<file path="config.mk">
export PLATFORM = ihp-sg13g2
export DESIGN_NAME = uart_tx_fifo
export DESIGN_NICKNAME = d
export VERILOG_FILES = /design/src/rtl/uart_tx_fifo.sv
export SDC_FILE = /design/constraint.sdc
export NUM_CORES = 1
export LEC_CHECK = 0
export BUFFER_PORTS_ARGS = -buffer_cell sg13g2_buf_2
export CAP_MARGIN = 5
export CELL_PAD_IN_SITES_DETAIL_PLACEMENT = 1
export CELL_PAD_IN_SITES_GLOBAL_PLACEMENT = 2
export CORE_MARGIN = 30
export CORE_UTILIZATION = 43
export CTS_BUF_LIST = sg13g2_buf_8 sg13g2_buf_16
export CTS_CLUSTER_DIAMETER = 150
export DETAILED_ROUTE_END_ITERATION = 16
export PLACE_DENSITY = 0.87
export RECOVER_POWER = 100
export SKIP_CTS_REPAIR_TIMING = 1
export SYNTH_ARGS = -nofsm -noshare
export SYNTH_HDL_FRONTEND = slang
export SYNTH_SLANG_ARGS = --single-unit
</file>
<file path="constraint.sdc">
create_clock -name clk -period 2.2 [get_ports clk]
set_input_delay 0.55 -clock clk [delete_from_list [all_inputs] [get_ports clk]]
set_output_delay 0.55 -clock clk [all_outputs]
set_load 0.01 [all_outputs]
</file>
<file path="src/rtl/uart_tx_fifo.sv">
// uart_tx_fifo: UART transmitter with write FIFO, runtime frame format and break generator.
//   clk, reset_n       : clock, asynchronous active-low reset
//   divisor            : clock cycles per bit (0 behaves as 1)
//   data_len           : data bits per frame, clamped to 5..MAX_DATA_BITS
//   parity_en/even     : parity enable / even(1) or odd(0)
//   stop2              : two stop bits when set
//   tx_break           : hold line low once the current frame ends
//   wr_valid/ready/data: FIFO write handshake, data sent LSB first
//   fifo_count         : FIFO occupancy
//   busy, done         : frame/break in progress, end-of-frame pulse
//   UART_TX            : serial line, idles high
module uart_tx_fifo #(
    parameter int DIV_WIDTH     = 16,
    parameter int MAX_DATA_BITS = 9,
    parameter int FIFO_DEPTH    = 4
) (
    input  logic                         clk,
    input  logic                         reset_n,
    input  logic [DIV_WIDTH-1:0]         divisor,
    input  logic [3:0]                   data_len,
    input  logic                         parity_en,
    input  logic                         parity_even,
    input  logic                         stop2,
    input  logic                         tx_break,
    input  logic                         wr_valid,
    output logic                         wr_ready,
    input  logic [MAX_DATA_BITS-1:0]     wr_data,
    output logic [$clog2(FIFO_DEPTH):0]  fifo_count,
    output logic                         busy,
    output logic                         done,
    output logic                         UART_TX
);
    localparam int AW = $clog2(FIFO_DEPTH);
    localparam int CW = AW + 1;
    localparam int IW = $clog2(MAX_DATA_BITS + 1);

    localparam logic [2:0] IDLE   = 3'd0;
    localparam logic [2:0] START  = 3'd1;
    localparam logic [2:0] DATA   = 3'd2;
    localparam logic [2:0] PARITY = 3'd3;
    localparam logic [2:0] STOP   = 3'd4;
    localparam logic [2:0] BREAK  = 3'd5;

    logic [MAX_DATA_BITS-1:0] mem_q [FIFO_DEPTH];
    logic [AW-1:0]            wp_q, wp_d, rp_q, rp_d;
    logic [CW-1:0]            count_q, count_d;
    logic [2:0]               state_q, state_d;
    logic [DIV_WIDTH-1:0]     bc_q, bc_d, div_q, div_d, div_c;
    logic [IW-1:0]            idx_q, idx_d, len_q, len_d, len_c;
    logic [MAX_DATA_BITS-1:0] sh_q, sh_d, rd_word;
    logic                     par_q, par_d, pen_q, pen_d, stop2_q, stop2_d;
    logic                     sidx_q, sidx_d, mab_q, mab_d, tx_q, tx_d, done_q, done_d;
    logic                     push, load, wrap, bound, empty, par_c;

    assign rd_word    = mem_q[rp_q];
    assign empty      = count_q == '0;
    assign wr_ready   = count_q != CW'(FIFO_DEPTH);
    assign push       = wr_valid && wr_ready;
    assign wrap       = bc_q == div_q - DIV_WIDTH'(1);
    assign div_c      = divisor == '0 ? DIV_WIDTH'(1) : divisor;
    assign len_c      = data_len < 4'd5 ? IW'(5) :
                        (int'(data_len) > MAX_DATA_BITS ? IW'(MAX_DATA_BITS) : IW'(data_len));
    assign fifo_count = count_q;
    assign busy       = state_q != IDLE;
    assign done       = done_q;
    assign UART_TX    = tx_q;

    always_comb begin
        par_c = 1'b0;
        for (int i = 0; i < MAX_DATA_BITS; i++)
            par_c = par_c ^ (rd_word[i] & (i < int'(len_c)));
    end

    always_comb begin
        state_d = state_q;
        sh_d    = sh_q;
        idx_d   = idx_q;
        len_d   = len_q;
        div_d   = div_q;
        par_d   = par_q;
        pen_d   = pen_q;
        stop2_d = stop2_q;
        sidx_d  = sidx_q;
        mab_d   = mab_q;
        tx_d    = tx_q;
        done_d  = 1'b0;
        bound   = 1'b0;
        load    = 1'b0;
        case (state_q)
            IDLE: begin
                div_d = div_c;
                bound = 1'b1;
            end
            START: if (wrap) begin
                tx_d    = sh_q[0];
                sh_d    = sh_q >> 1;
                idx_d   = IW'(1);
                state_d = DATA;
            end
            DATA: if (wrap) begin
                if (idx_q == len_q) begin
                    tx_d    = pen_q ? par_q : 1'b1;
                    state_d = pen_q ? PARITY : STOP;
                end else begin
                    tx_d  = sh_q[0];
                    sh_d  = sh_q >> 1;
                    idx_d = idx_q + IW'(1);
                end
            end
            PARITY: if (wrap) begin
                tx_d    = 1'b1;
                state_d = STOP;
            end
            STOP: if (wrap) begin
                sidx_d = 1'b1;
                done_d = !(stop2_q && !sidx_q);
                bound  = !(stop2_q && !sidx_q);
            end
            BREAK: begin
                // Mark-after-break starts once tx_break drops, then lasts one bit period.
                mab_d = mab_q || !tx_break;
                tx_d  = mab_q || !tx_break;
                bound = mab_q && wrap;
            end
            default: state_d = IDLE;
        endcase
        // Frame boundary: break wins over queued data, else chain the next frame.
        if (bound) begin
            if (tx_break) begin
                state_d = BREAK;
                tx_d    = 1'b0;
                mab_d   = 1'b0;
            end else if (!empty) begin
                load = 1'b1;
            end else begin
                state_d = IDLE;
                tx_d    = 1'b1;
            end
        end
        if (load) begin
            state_d = START;
            tx_d    = 1'b0;
            sh_d    = rd_word;
            div_d   = div_c;
            len_d   = len_c;
            pen_d   = parity_en;
            par_d   = parity_even ? par_c : ~par_c;
            stop2_d = stop2;
            sidx_d  = 1'b0;
        end
    end

    assign bc_d    = (load || state_q == IDLE || (state_q == BREAK && !mab_q) || wrap) ? '0 : bc_q + DIV_WIDTH'(1);
    assign wp_d    = push ? wp_q + AW'(1) : wp_q;
    assign rp_d    = load ? rp_q + AW'(1) : rp_q;
    assign count_d = count_q + CW'(push) - CW'(load);

    always_ff @(posedge clk) begin
        if (push)
            mem_q[wp_q] <= wr_data;
    end

    always_ff @(posedge clk or negedge reset_n) begin
        if (!reset_n) begin
            wp_q    <= '0;
            rp_q    <= '0;
            count_q <= '0;
            state_q <= IDLE;
            bc_q    <= '0;
            div_q   <= DIV_WIDTH'(1);
            idx_q   <= '0;
            len_q   <= IW'(5);
            sh_q    <= '0;
            par_q   <= 1'b0;
            pen_q   <= 1'b0;
            stop2_q <= 1'b0;
            sidx_q  <= 1'b0;
            mab_q   <= 1'b0;
            tx_q    <= 1'b1;
            done_q  <= 1'b0;
        end else begin
            wp_q    <= wp_d;
            rp_q    <= rp_d;
            count_q <= count_d;
            state_q <= state_d;
            bc_q    <= bc_d;
            div_q   <= div_d;
            idx_q   <= idx_d;
            len_q   <= len_d;
            sh_q    <= sh_d;
            par_q   <= par_d;
            pen_q   <= pen_d;
            stop2_q <= stop2_d;
            sidx_q  <= sidx_d;
            mab_q   <= mab_d;
            tx_q    <= tx_d;
            done_q  <= done_d;
        end
    end
endmodule

</file>
# Word-level counts from Yosys, hierarchy flattened
# Memory sizes are Yosys's and may differ from the RTL's.
# Cells that the tools add are included.
# word_totals
regBits	66
ram_bits	36
out_inout_bits	7
memories	1
# memory_table
name	depth	word_bits	rd	rd_clocked_by_memory_dff	wr	line_no	text
mem_q	4	9	1	0	1	44	logic [MAX_DATA_BITS-1:0] mem_q [FIFO_DEPTH];
# classes
addsub	7
magnitude_cmp	11
n_eq_ne	14
mux	50
bitwise_logic	18
reduce_logical	25
# ops
cell	n
16-bit two-way mux	4
9-bit two-way mux	4
3-bit two-way mux	9
1-bit two-way mux	23
4-bit two-way mux	5
9-bit one-hot mux with 2 select lines	1
16-bit by 1-bit adder with 16-bit output, second input constant	1
16-bit == test	1
16-bit logical NOT	1
3-bit by 4-bit < comparator with 1-bit output, first input constant	4
16-bit by 1-bit subtractor with 16-bit output, second input constant	1
3-bit != test, second input constant	4
3-bit one-hot mux with 4 select lines	1
1-bit AND	9
1-bit by 4-bit < comparator with 1-bit output, first input constant	2
2-bit by 4-bit < comparator with 1-bit output, first input constant	2
4-bit one-hot mux with 2 select lines	1
4-bit AND reduction	2
2-bit nonzero test	4
1-bit bitwise XOR	8
3-bit by 2-bit == test with 1-bit output, second input constant	2
3-bit == test, second input constant	2
3-bit logical NOT	2
2-bit != test, second input constant	3
other kinds (18)	29

# Depth between registers and ports, before layout
# Gate-level depths: netlist of run 1.
# logic_depth
word_depth	15
depth_mapped	13

# Worst setup path before layout of run 1
# OpenSTA, ideal clock, no wires.
# synth_path
kind	flip-flop to flip-flop
startpoint	reg div_q[5]
endpoint	reg div_q[10]
setup_time_ps	122
t_arrival_ps	1620
path_slack_ps	458
path_stages_with_launch	14
synth_period_minus_slack_ps	1742
path_cell_list	dfrbpq_1 buf_16 nor4_2 nand4_1 mux2_1 nand4_1 o21ai_1 nor2_2 buf_8 nand3_1 and2_1 buf_8 buf_16 mux2_1
# synth_via
elab_chain_len	6
# synth_lines
item	line_no	text
from (decl)	48	logic [DIV_WIDTH-1:0] bc_q, bc_d, div_q, div_d, div_c;
from (signal assigned)	187	div_q <= div_d;
16-bit by 1-bit subtractor with 16-bit output *	59	assign wrap = bc_q == div_q - DIV_WIDTH'(1);
16-bit == test *	59	
1-bit two-way mux / 1-bit logical AND (equally long branches)	114, 123	
1-bit one-hot mux with 3 select lines *	89	case (state_q)
1-bit two-way mux *	128	if (bound) begin
16-bit two-way mux / 2-bit nonzero test (equally long branches)	--	
# Mark *: on every way between the ends. The rest lies on a longest branch, timed or not.
# A chain may end at the register's enable or synchronous reset.

# Worst setup path in the final report of run 1
# layout_path
startpoint	reg div_q[9]
endpoint	reg div_q[8]
# The elaborated chain is that of the path after synthesis.

==> results of run 1 <==
final timing paths:
path	cells after the start	to	slack (ps)
min	2	sh_q[8]	290
min reg2reg	2	sh_q[8]	290
max reg2reg	10	div_q[8]	170
max	10	div_q[8]	170
max in group asynchronous	3	len_q[3]	1100
min in group asynchronous	1	bc_q[15]	550
layout make-up:
class | count | area [um2]
inverter | 19 | 103
sequential | 102 | 5000
multi-input combinational | 357 | 4540
clock buffer | 17 | 749
clock inverter | 10 | 54.4
tie | 36 | 261
timing repair buffer | 82 | 666
fill | 1508 | 11700
kinds of logic after synthesis:
logic type / synth area share, %
compound gates: 5.16
flops: 49.6
mux: 17.6
other cells: 0.0720
buf+inv: 5.34
xor+xnor: 6.33
simple gates: 15.9
cell usage in the layout, fill, tap and decap left out, drive strengths merged:
cell and instances:
a21o 6, a21oi 15, a221oi 2, a22oi 9
and2 10, and3 1, and4 4, buf 99
dfrbpq 102, inv 29, mux2 79, mux4 9
nand2 23, nand2b 7, nand3 21, nand3b 6
nand4 11, nor2 43, nor2b 11, nor3 18
nor4 10, o21ai 20, or2 5, or3 2
or4 1, tiehi 36, xnor2 28, xor2 16
synth_stat cells, types with 3 or more instances:
cell,instances
nand3b_1,6
nand2_2,3
buf_8,4
and2_1,10
nand4_1,11
nand3_1,21
inv_1,19
nor2b_1,11
a22oi_1,9
xnor2_1,28
nand2b_1,7
nor2_1,40
buf_4,4
xor2_1,16
buf_16,3
nand2_1,20
or2_1,5
a21oi_1,15
buf_2,5
mux4_1,9
nor4_1,8
dfrbpq_1,102
a21o_1,6
mux2_1,79
and4_1,4
o21ai_1,20
nor3_1,16
nor2_2,3
buf_1,14
through the flow:
stage / instances / setup WS [ps]
3_3_place_gp: 595 / 220
2_1_floorplan: 544 / 458
5_1_grt: 623 / -49.8
6_report: 623 / 167
3_5_place_dp: 595 / 182
4_1_cts: 622 / 106
sequential cells by signal, indices dropped and copies added, names as in the netlist:
signal and count:
stop2_q 1, sh_q 9, pen_q 1, wp_q 2
UART_TX 1, idx_q 4, state_q 3, len_q 4
div_q 16, done 1, fifo_count 3, mab_q 1
bc_q 16, sidx_q 1, rp_q 2, par_q 1
mem_q 36
worst register-to-register path: cells and delay by family, from the launching register on:
family                 cells  stage delay (ps)
muxes                      2              390
AOI/OAI and AO/OA          1              120
and+or+nand+nor            6              980
DFF                        1              230
buffers and inverters      1              200
power groups by stage:
| stage | sequential, mW | clock [mW] | combinational [mW] |
|---|---|---|---|
| global placement | 3.33 | 0 | 0.985 |
| global route | 3.37 | 1.76 | 1.11 |
| floorplan | 3.27 | 0 | 0.805 |
| CTS | 3.33 | 1.69 | 1.03 |
| finish | 3.33 | 1.66 | 1.01 |
| detailed placement | 3.35 | 0 | 1.02 |
routing by layer:
| layer | GRT usage (%) | share of wire [%] |
|---|---|---|
| Metal4 | 0 | 1.3 |
| Metal2 | 15.0 | 58 |
| Metal3 | 8.01 | 40 |
| Metal5 | 0 | 0 |
==> flow_summary.toml, run 1 <==
[clocking]
clock_latency_ps = 300
htree_levels = 4
cts_buffers = 17
cts.sinks = 102
clkTransAtPathRegs_ps = 30
cts_buffer_depth = 2
cts_tree = "done"
cts-root-buf = "buf_8"

[power]
power.share.switching_pct = 20.3
p_clk_share_pct = 27.7
sequentialPowerShare_pct = 55.5
p_switching_mw = 1.22
power_density_mw_per_mm2 = 528
finalPower_mw = 6.00
leakage_nw = 743
p_int_mw = 4.78
ir_drop_mv = 7.05
power_frac_comb_pct = 16.8

[critical_path]
crit_chain = "nor4_1 > nand4_1 > mux2_1 > nand4_1 > o21ai_1 > nor2_1 > nand3_1 > and2_1 > buf_2 > mux2_1"
cp-start-kind = "register"
critPathArrivalTime_ps = 2220
path_max_fanout = 8
cp-end-kind = "register"
rr_startpoint = "div_q[9]"
crit_buf_inv = 1
cpMaxStageDelayCell = "nand4_1"
cp_slowest_stage_delay_ps = 310
cp-startpoint = "div_q[9]"
worstSetupPathType = "register to register"
cp.required_ps = 2380
cp_top_family = "simple AND/OR/NAND/NOR gates"

[logic_synthesis]
synth_cell_type_count = 36
seq_area_frac_synth_pct = 49.6
syn_area_mm2 = 0.0101
synth_ff_type = "dfrbpq_1"
ys_warn_count = 1
avgSynthCellArea_um2 = 19.8
ys_ff_latch = 102
syn_inst = 509
yosys.area.top_type = "dfrbpq_1"
synth_top_area_share_pct = 49.6
synthTopCellsByArea = "dfrbpq_1 50%, mux2_1 14%, xnor2_1 4.0%, mux4_1 3.4%, nor2_1 2.9%"

[floorplanning]
core_area_mm2 = 0.0231
initial_utilization_pct = 43.7
n_tap_cell = 0
design.die.area_mm2 = 0.0454
die_h_um = 213
num_rows = 40
io_pins = 43
die_w_um = 213

[sta]
setup_violations = 0
hold_viol = 0
whs_ps = 293
drv_fanout = 1
post-route-min-period_ps = 2030
timing.fmax_ghz = 0.492
slew_headroom_pct = 86.7
fin_setup_tns_ps = 0
finalMaxSlewViolations = 0
skew_ps = 7.06
timing.final.crit_share_pct = 92.4
worst_pin_slew_ps = 335

[cells_and_area]
drive_gt1_share_pct = 10.4
utilization_pct = 49.3
final_nets = 651
design_area_mm2 = 0.0114
diodes = 0
area_delta_synth_final_pct = 12.7

[route]
wl_metal4_um = 239
ant_nets = 0
drt_first_pass_iters = 4
dr.first_iter.drc_count = 176
wl_metal2_um = 10800
routed_wl_um = 18500
wl_per_cell_um = 29.6
drc_errors = 0
via_per_inst = 6.32
wl_metal3_um = 7440
route.vias.total = 3936

[grt]
grt_pass1_vias = 4223
grt_overflow = 0
antenna_found_initial = 0
grt_first_pass_wirelength_um = 29100
track_usage_pct = 5.55
grt_max_degree = 17

[run_status]
status = "complete, but fails checks"
violations = "max-fanout violations"

[placement]
dp_hpwl_um = 14400
numPortBuffers = 42
dpl_cell_area_mm2 = 0.0106
gp_congestion = 0.505

[min_path]
min-delay-start = "sh_q[8]"
holdCritPathClass = "register to register"

[flow_run]
maxCapViolations = 0
No activity file was read; power rests on OpenSTA's default activity.
==> inputs of run 2 (changes only) <==
PLACE_DENSITY = default   (was 0.87)
PLACE_DENSITY_LB_ADDON = 0.2   (was default)
SETUP_SLACK_MARGIN = 0.05   (was default)
==> flow_summary.toml, run 2 (synthesized netlist as in run 1, its figures left out) <==
[run_status]
status = "complete, but fails checks"
violations = "max-fanout violations"

[critical_path]
cp-start-kind = "register"
cp_slowest_stage_delay_ps = 250
cp-end-kind = "register"
crit_buf_inv = 1
cp_top_family = "simple AND/OR/NAND/NOR gates"
cp.required_ps = 2390
critPathArrivalTime_ps = 2180
worstSetupPathType = "register to register"
path_max_fanout = 7
cpMaxStageDelayCell = "dfrbpq_1"
crit_chain = "nor4_2 > nand3_1 > or3_1 > a221oi_1 > nand3_1 > o21ai_1 > buf_2 > nand2_1 > a221oi_1 > nand2b_1"

[grt]
antenna_found_initial = 0
grt_first_pass_wirelength_um = 29000
grt_pass1_vias = 4305
grt_max_degree = 17
grt_overflow = 0
track_usage_pct = 5.59

[sta]
fin_setup_tns_ps = 0
worst_pin_slew_ps = 380
rsz0062_at_grt = "false"
setup_violations = 0
post-route-min-period_ps = 1990
drv_fanout = 1
hold_viol = 0
finalMaxSlewViolations = 0
timing.final.crit_share_pct = 90.4
skew_ps = 7.57
timing.fmax_ghz = 0.503
slew_headroom_pct = 84.9

[floorplanning]
die_w_um = 213
die_h_um = 213
initial_utilization_pct = 43.7
io_pins = 43
design.die.area_mm2 = 0.0454
n_tap_cell = 0
num_rows = 40
core_area_mm2 = 0.0231

[placement]
gp_congestion = 0.495
dp_hpwl_um = 14300
numPortBuffers = 42

[route]
wl_per_cell_um = 29.5
ant_nets = 0
drc_errors = 0
route.vias.total = 3884
drt_first_pass_iters = 4
dr.first_iter.drc_count = 169
routed_wl_um = 18300
via_per_inst = 6.26

[power]
ir_drop_mv = 3.56
leakage_nw = 749
finalPower_mw = 5.98
power_density_mw_per_mm2 = 526

[clocking]
cts_buffers = 17
cts-root-buf = "buf_8"
clock_latency_ps = 310
cts_tree = "done"
cts_buffer_depth = 2
clkTransAtPathRegs_ps = 30
htree_levels = 4
cts.sinks = 102

[flow_run]
maxCapViolations = 0

[cells_and_area]
final_nets = 648
utilization_pct = 49.3
top_regs = "mem_q: 36 flops, bc_q: 16 flops, div_q: 16 flops"
diodes = 0
largest_reg_flops = 36
drive_gt1_share_pct = 10.5
fillCellCount = 1483
area_delta_synth_final_pct = 12.8
final_common_cell = "dfrbpq_1"
top_register = "mem_q"
final_cell_mix = "102 x dfrbpq_1, 79 x mux2_1, 40 x nor2_1"

[min_path]
holdCritPathClass = "register to register"
==> run 2: final cells by class <==
| class | instances | area (um2) | share of cell area [%] |
|---|---|---|---|
| Multi-Input combinational cell | 357 | 4530 | 39.8 |
| Tie cell | 36 | 261 | 2.30 |
| Clock buffer | 17 | 749 | 6.59 |
| Clock inverter | 10 | 54.4 | 0.479 |
| Inverter | 19 | 103 | 0.909 |
| Sequential cell | 102 | 5000 | 43.9 |
| Timing Repair Buffer | 79 | 682 | 6.00 |
==> run 2: per-layer routing <==
| metal | GRT usage (%) | vias up | wire (um) |
|---|---|---|---|
| Metal2 | 14.1 | 1810 | 10100 |
| Metal4 | 0.0773 | 0 | 127 |
| Metal1 | - | 2053 | - |
| Metal3 | 8.74 | 21 | 8010 |
| Metal5 | 0 | - | 0 |
==> run 2: report_power, final <==
part	internal (mW)	switching, mW
sequential	3.11	0.214
combinational	0.568	0.422
clock	1.10	0.565
==> run 2: path summary, 6_finish.rpt <==
kind                                from             to  slack [ps]  cells past startpoint
min in group asynchronous        reset_n       bc_q[11]         570                      1
max in group asynchronous        reset_n          mab_q        1150                      3
worst max-delay path            div_q[5]  fifo_count[1]         210                     10
worst max register to register  div_q[5]  fifo_count[1]         210                     10
worst min-delay path             sh_q[8]        sh_q[8]         300                      2
worst min register to register   sh_q[8]        sh_q[8]         300                      2
==> run 2: stage by stage <==
| stage | std cells | hold WS [ps] | cell area, um2 | setup slack, ps |
|---|---|---|---|---|
| 2_1_floorplan | 544 | 264 | 10300 | 458 |
| 3_3_place_gp | 591 | 283 | 10600 | 154 |
| 3_5_place_dp | 591 | 298 | 10600 | 109 |
| 4_1_cts | 618 | 307 | 11400 | 83.9 |
| 5_1_grt | 620 | 320 | 11400 | 42.5 |
| 6_report | 620 | 301 | 11400 | 212 |
==> run 2: worst reg2reg max path: cells and delay by family, from the launching register on <==
kind                   cells  stage delay, ps
and+or+nand+nor            6             930
DFF                        1             250
buffers and inverters      1             180
AOI/OAI and AO/OA          3             530
==> inputs of run 3 (changes only) <==
GPL_TIMING_DRIVEN = 0   (was default)
==> flow_summary.toml, run 3 (synthesized netlist as in run 1, its figures left out) <==
[cells_and_area]
drive_gt1_share_pct = 14.2
final_nets = 682
area_delta_synth_final_pct = 18.0
utilization_pct = 51.6
final_common_cell = "dfrbpq_1"
top_regs = "mem_q: 36 flops, bc_q: 16 flops, div_q: 16 flops"
fillCellCount = 1445
diodes = 0
largest_reg_flops = 36
top_register = "mem_q"
final_cell_mix = "98 x dfrbpq_1, 79 x mux2_1, 54 x buf_1"
finalNonFillerCells = 654

[floorplanning]
core_area_mm2 = 0.0231
design.die.area_mm2 = 0.0454
die_w_um = 213
n_tap_cell = 0
initial_utilization_pct = 43.7
num_rows = 40
io_pins = 43
die_h_um = 213

[route]
drt_first_pass_iters = 4
route.vias.total = 4028
via_per_inst = 6.16
wl_per_cell_um = 29.4
ant_nets = 0
drc_errors = 0
routed_wl_um = 19200
dr.first_iter.drc_count = 216

[run_status]
violations = "max-fanout violations"
status = "complete, but fails checks"

[sta]
slew_headroom_pct = 82.4
worst_pin_slew_ps = 442
timing.final.crit_share_pct = 91.7
setup_violations = 0
timing.fmax_ghz = 0.496
hold_viol = 0
drv_fanout = 1
skew_ps = 8.83
layout_setup_ws_ps = 183
finalMaxSlewViolations = 0
fin_setup_tns_ps = 0
post-route-min-period_ps = 2020

[clocking]
clkTransAtPathRegs_ps = 30
cts_buffer_depth = 2
cts-root-buf = "buf_8"
cts.sinks = 102
htree_levels = 4
cts_buffers = 17
clock_latency_ps = 300
cts_tree = "done"

[grt]
grt_first_pass_wirelength_um = 29900
track_usage_pct = 5.74
grt_pass1_vias = 4404
antenna_found_initial = 0
grt_max_degree = 17
grt_overflow = 0

[critical_path]
worstSetupPathType = "register to register"
cp-end-kind = "register"
cp-start-kind = "register"
cpMaxStageDelayCell = "dfrbpq_1"
path_max_fanout = 8
crit_chain = "nor4_2 > nand4_1 > buf_4 > mux2_1 > nand4_1 > o21ai_1 > buf_1 > o21ai_1 > buf_4 > nand2_2 > buf_4 > buf_4 > mux2_1"
critPathArrivalTime_ps = 2200
cp.required_ps = 2380
cp_slowest_stage_delay_ps = 230
cp_common_cell = "buf_4"

[placement]
dp_slack_ps = -328
numPortBuffers = 41
gp_congestion = 0.491
dp_hpwl_um = 14900
placedCellCount = 613

[power]
power_density_mw_per_mm2 = 506
ir_drop_mv = 8.71
leakage_nw = 725
finalPower_mw = 6.02

[flow_run]
maxCapViolations = 0

[min_path]
holdCritPathClass = "register to register"
[run 3: changes by cell type in the layout (fill, tap and decap cells not counted), moves of 3 or more]
cell / previous run / this run
buf_1: 38 / 54
buf_4: 1 / 9
buf_8: 3 / 7
dfrbpq_1: 102 / 98
dfrbpq_2: 0 / 4
buf_16: 16 / 19
buf_2: 38 / 41
[run 3: metrics by stage]
step / hold slack, ps / cell area (um2)
final: 296 / 11900
after CTS: 291 / 11700
after global placement: 280 / 10700
after floorplan: 264 / 10300
after detailed placement: 283 / 10900
after global routing: 305 / 11900
[run 3: report_power, final]
part | internal, mW | switching, mW
logic | 0.590 | 0.453
clock network | 1.10 | 0.566
registers | 3.11 | 0.197
[run 3: per-layer routing]
metal	wire length, um	global-route usage [%]	vias up
Metal5	9	0	-
Metal4	178	0	2
Metal3	8240	8.99	49
Metal2	10800	14.6	1849
Metal1	-	-	2128
[run 3: layout make-up]
type,count,area [um2],area share (%)
plain buffers,30,441,3.70
clock buffers,17,749,6.29
inverters,19,103,0.869
flip-flops and latches,102,5000,42.0
repair buffers,83,731,6.14
clock inverters,10,54.4,0.457
multi-input cells,357,4560,38.3
tie cells,36,261,2.19
[run 3: worst paths after layout]
check | from | end | slack (ps) | cells after the start
setup / recovery | div_q[8] | len_q[3] | 180 | 13
min in group asynchronous | reset_n | bc_q[7] | 610 | 2
hold / removal | sh_q[8] | sh_q[8] | 300 | 2
hold reg to reg | sh_q[8] | sh_q[8] | 300 | 2
max in group asynchronous | reset_n | div_q[6] | 1010 | 4
setup reg to reg | div_q[8] | len_q[3] | 180 | 13
[run 3: worst max-delay path: cells and delay by family, from the launching register on]
kind                   cells  cell delay, ps
AOI/OAI and AO/OA          2             230
buffers and inverters      5             610
DFF                        1             230
muxes                      2             300
and+or+nand+nor            4             500
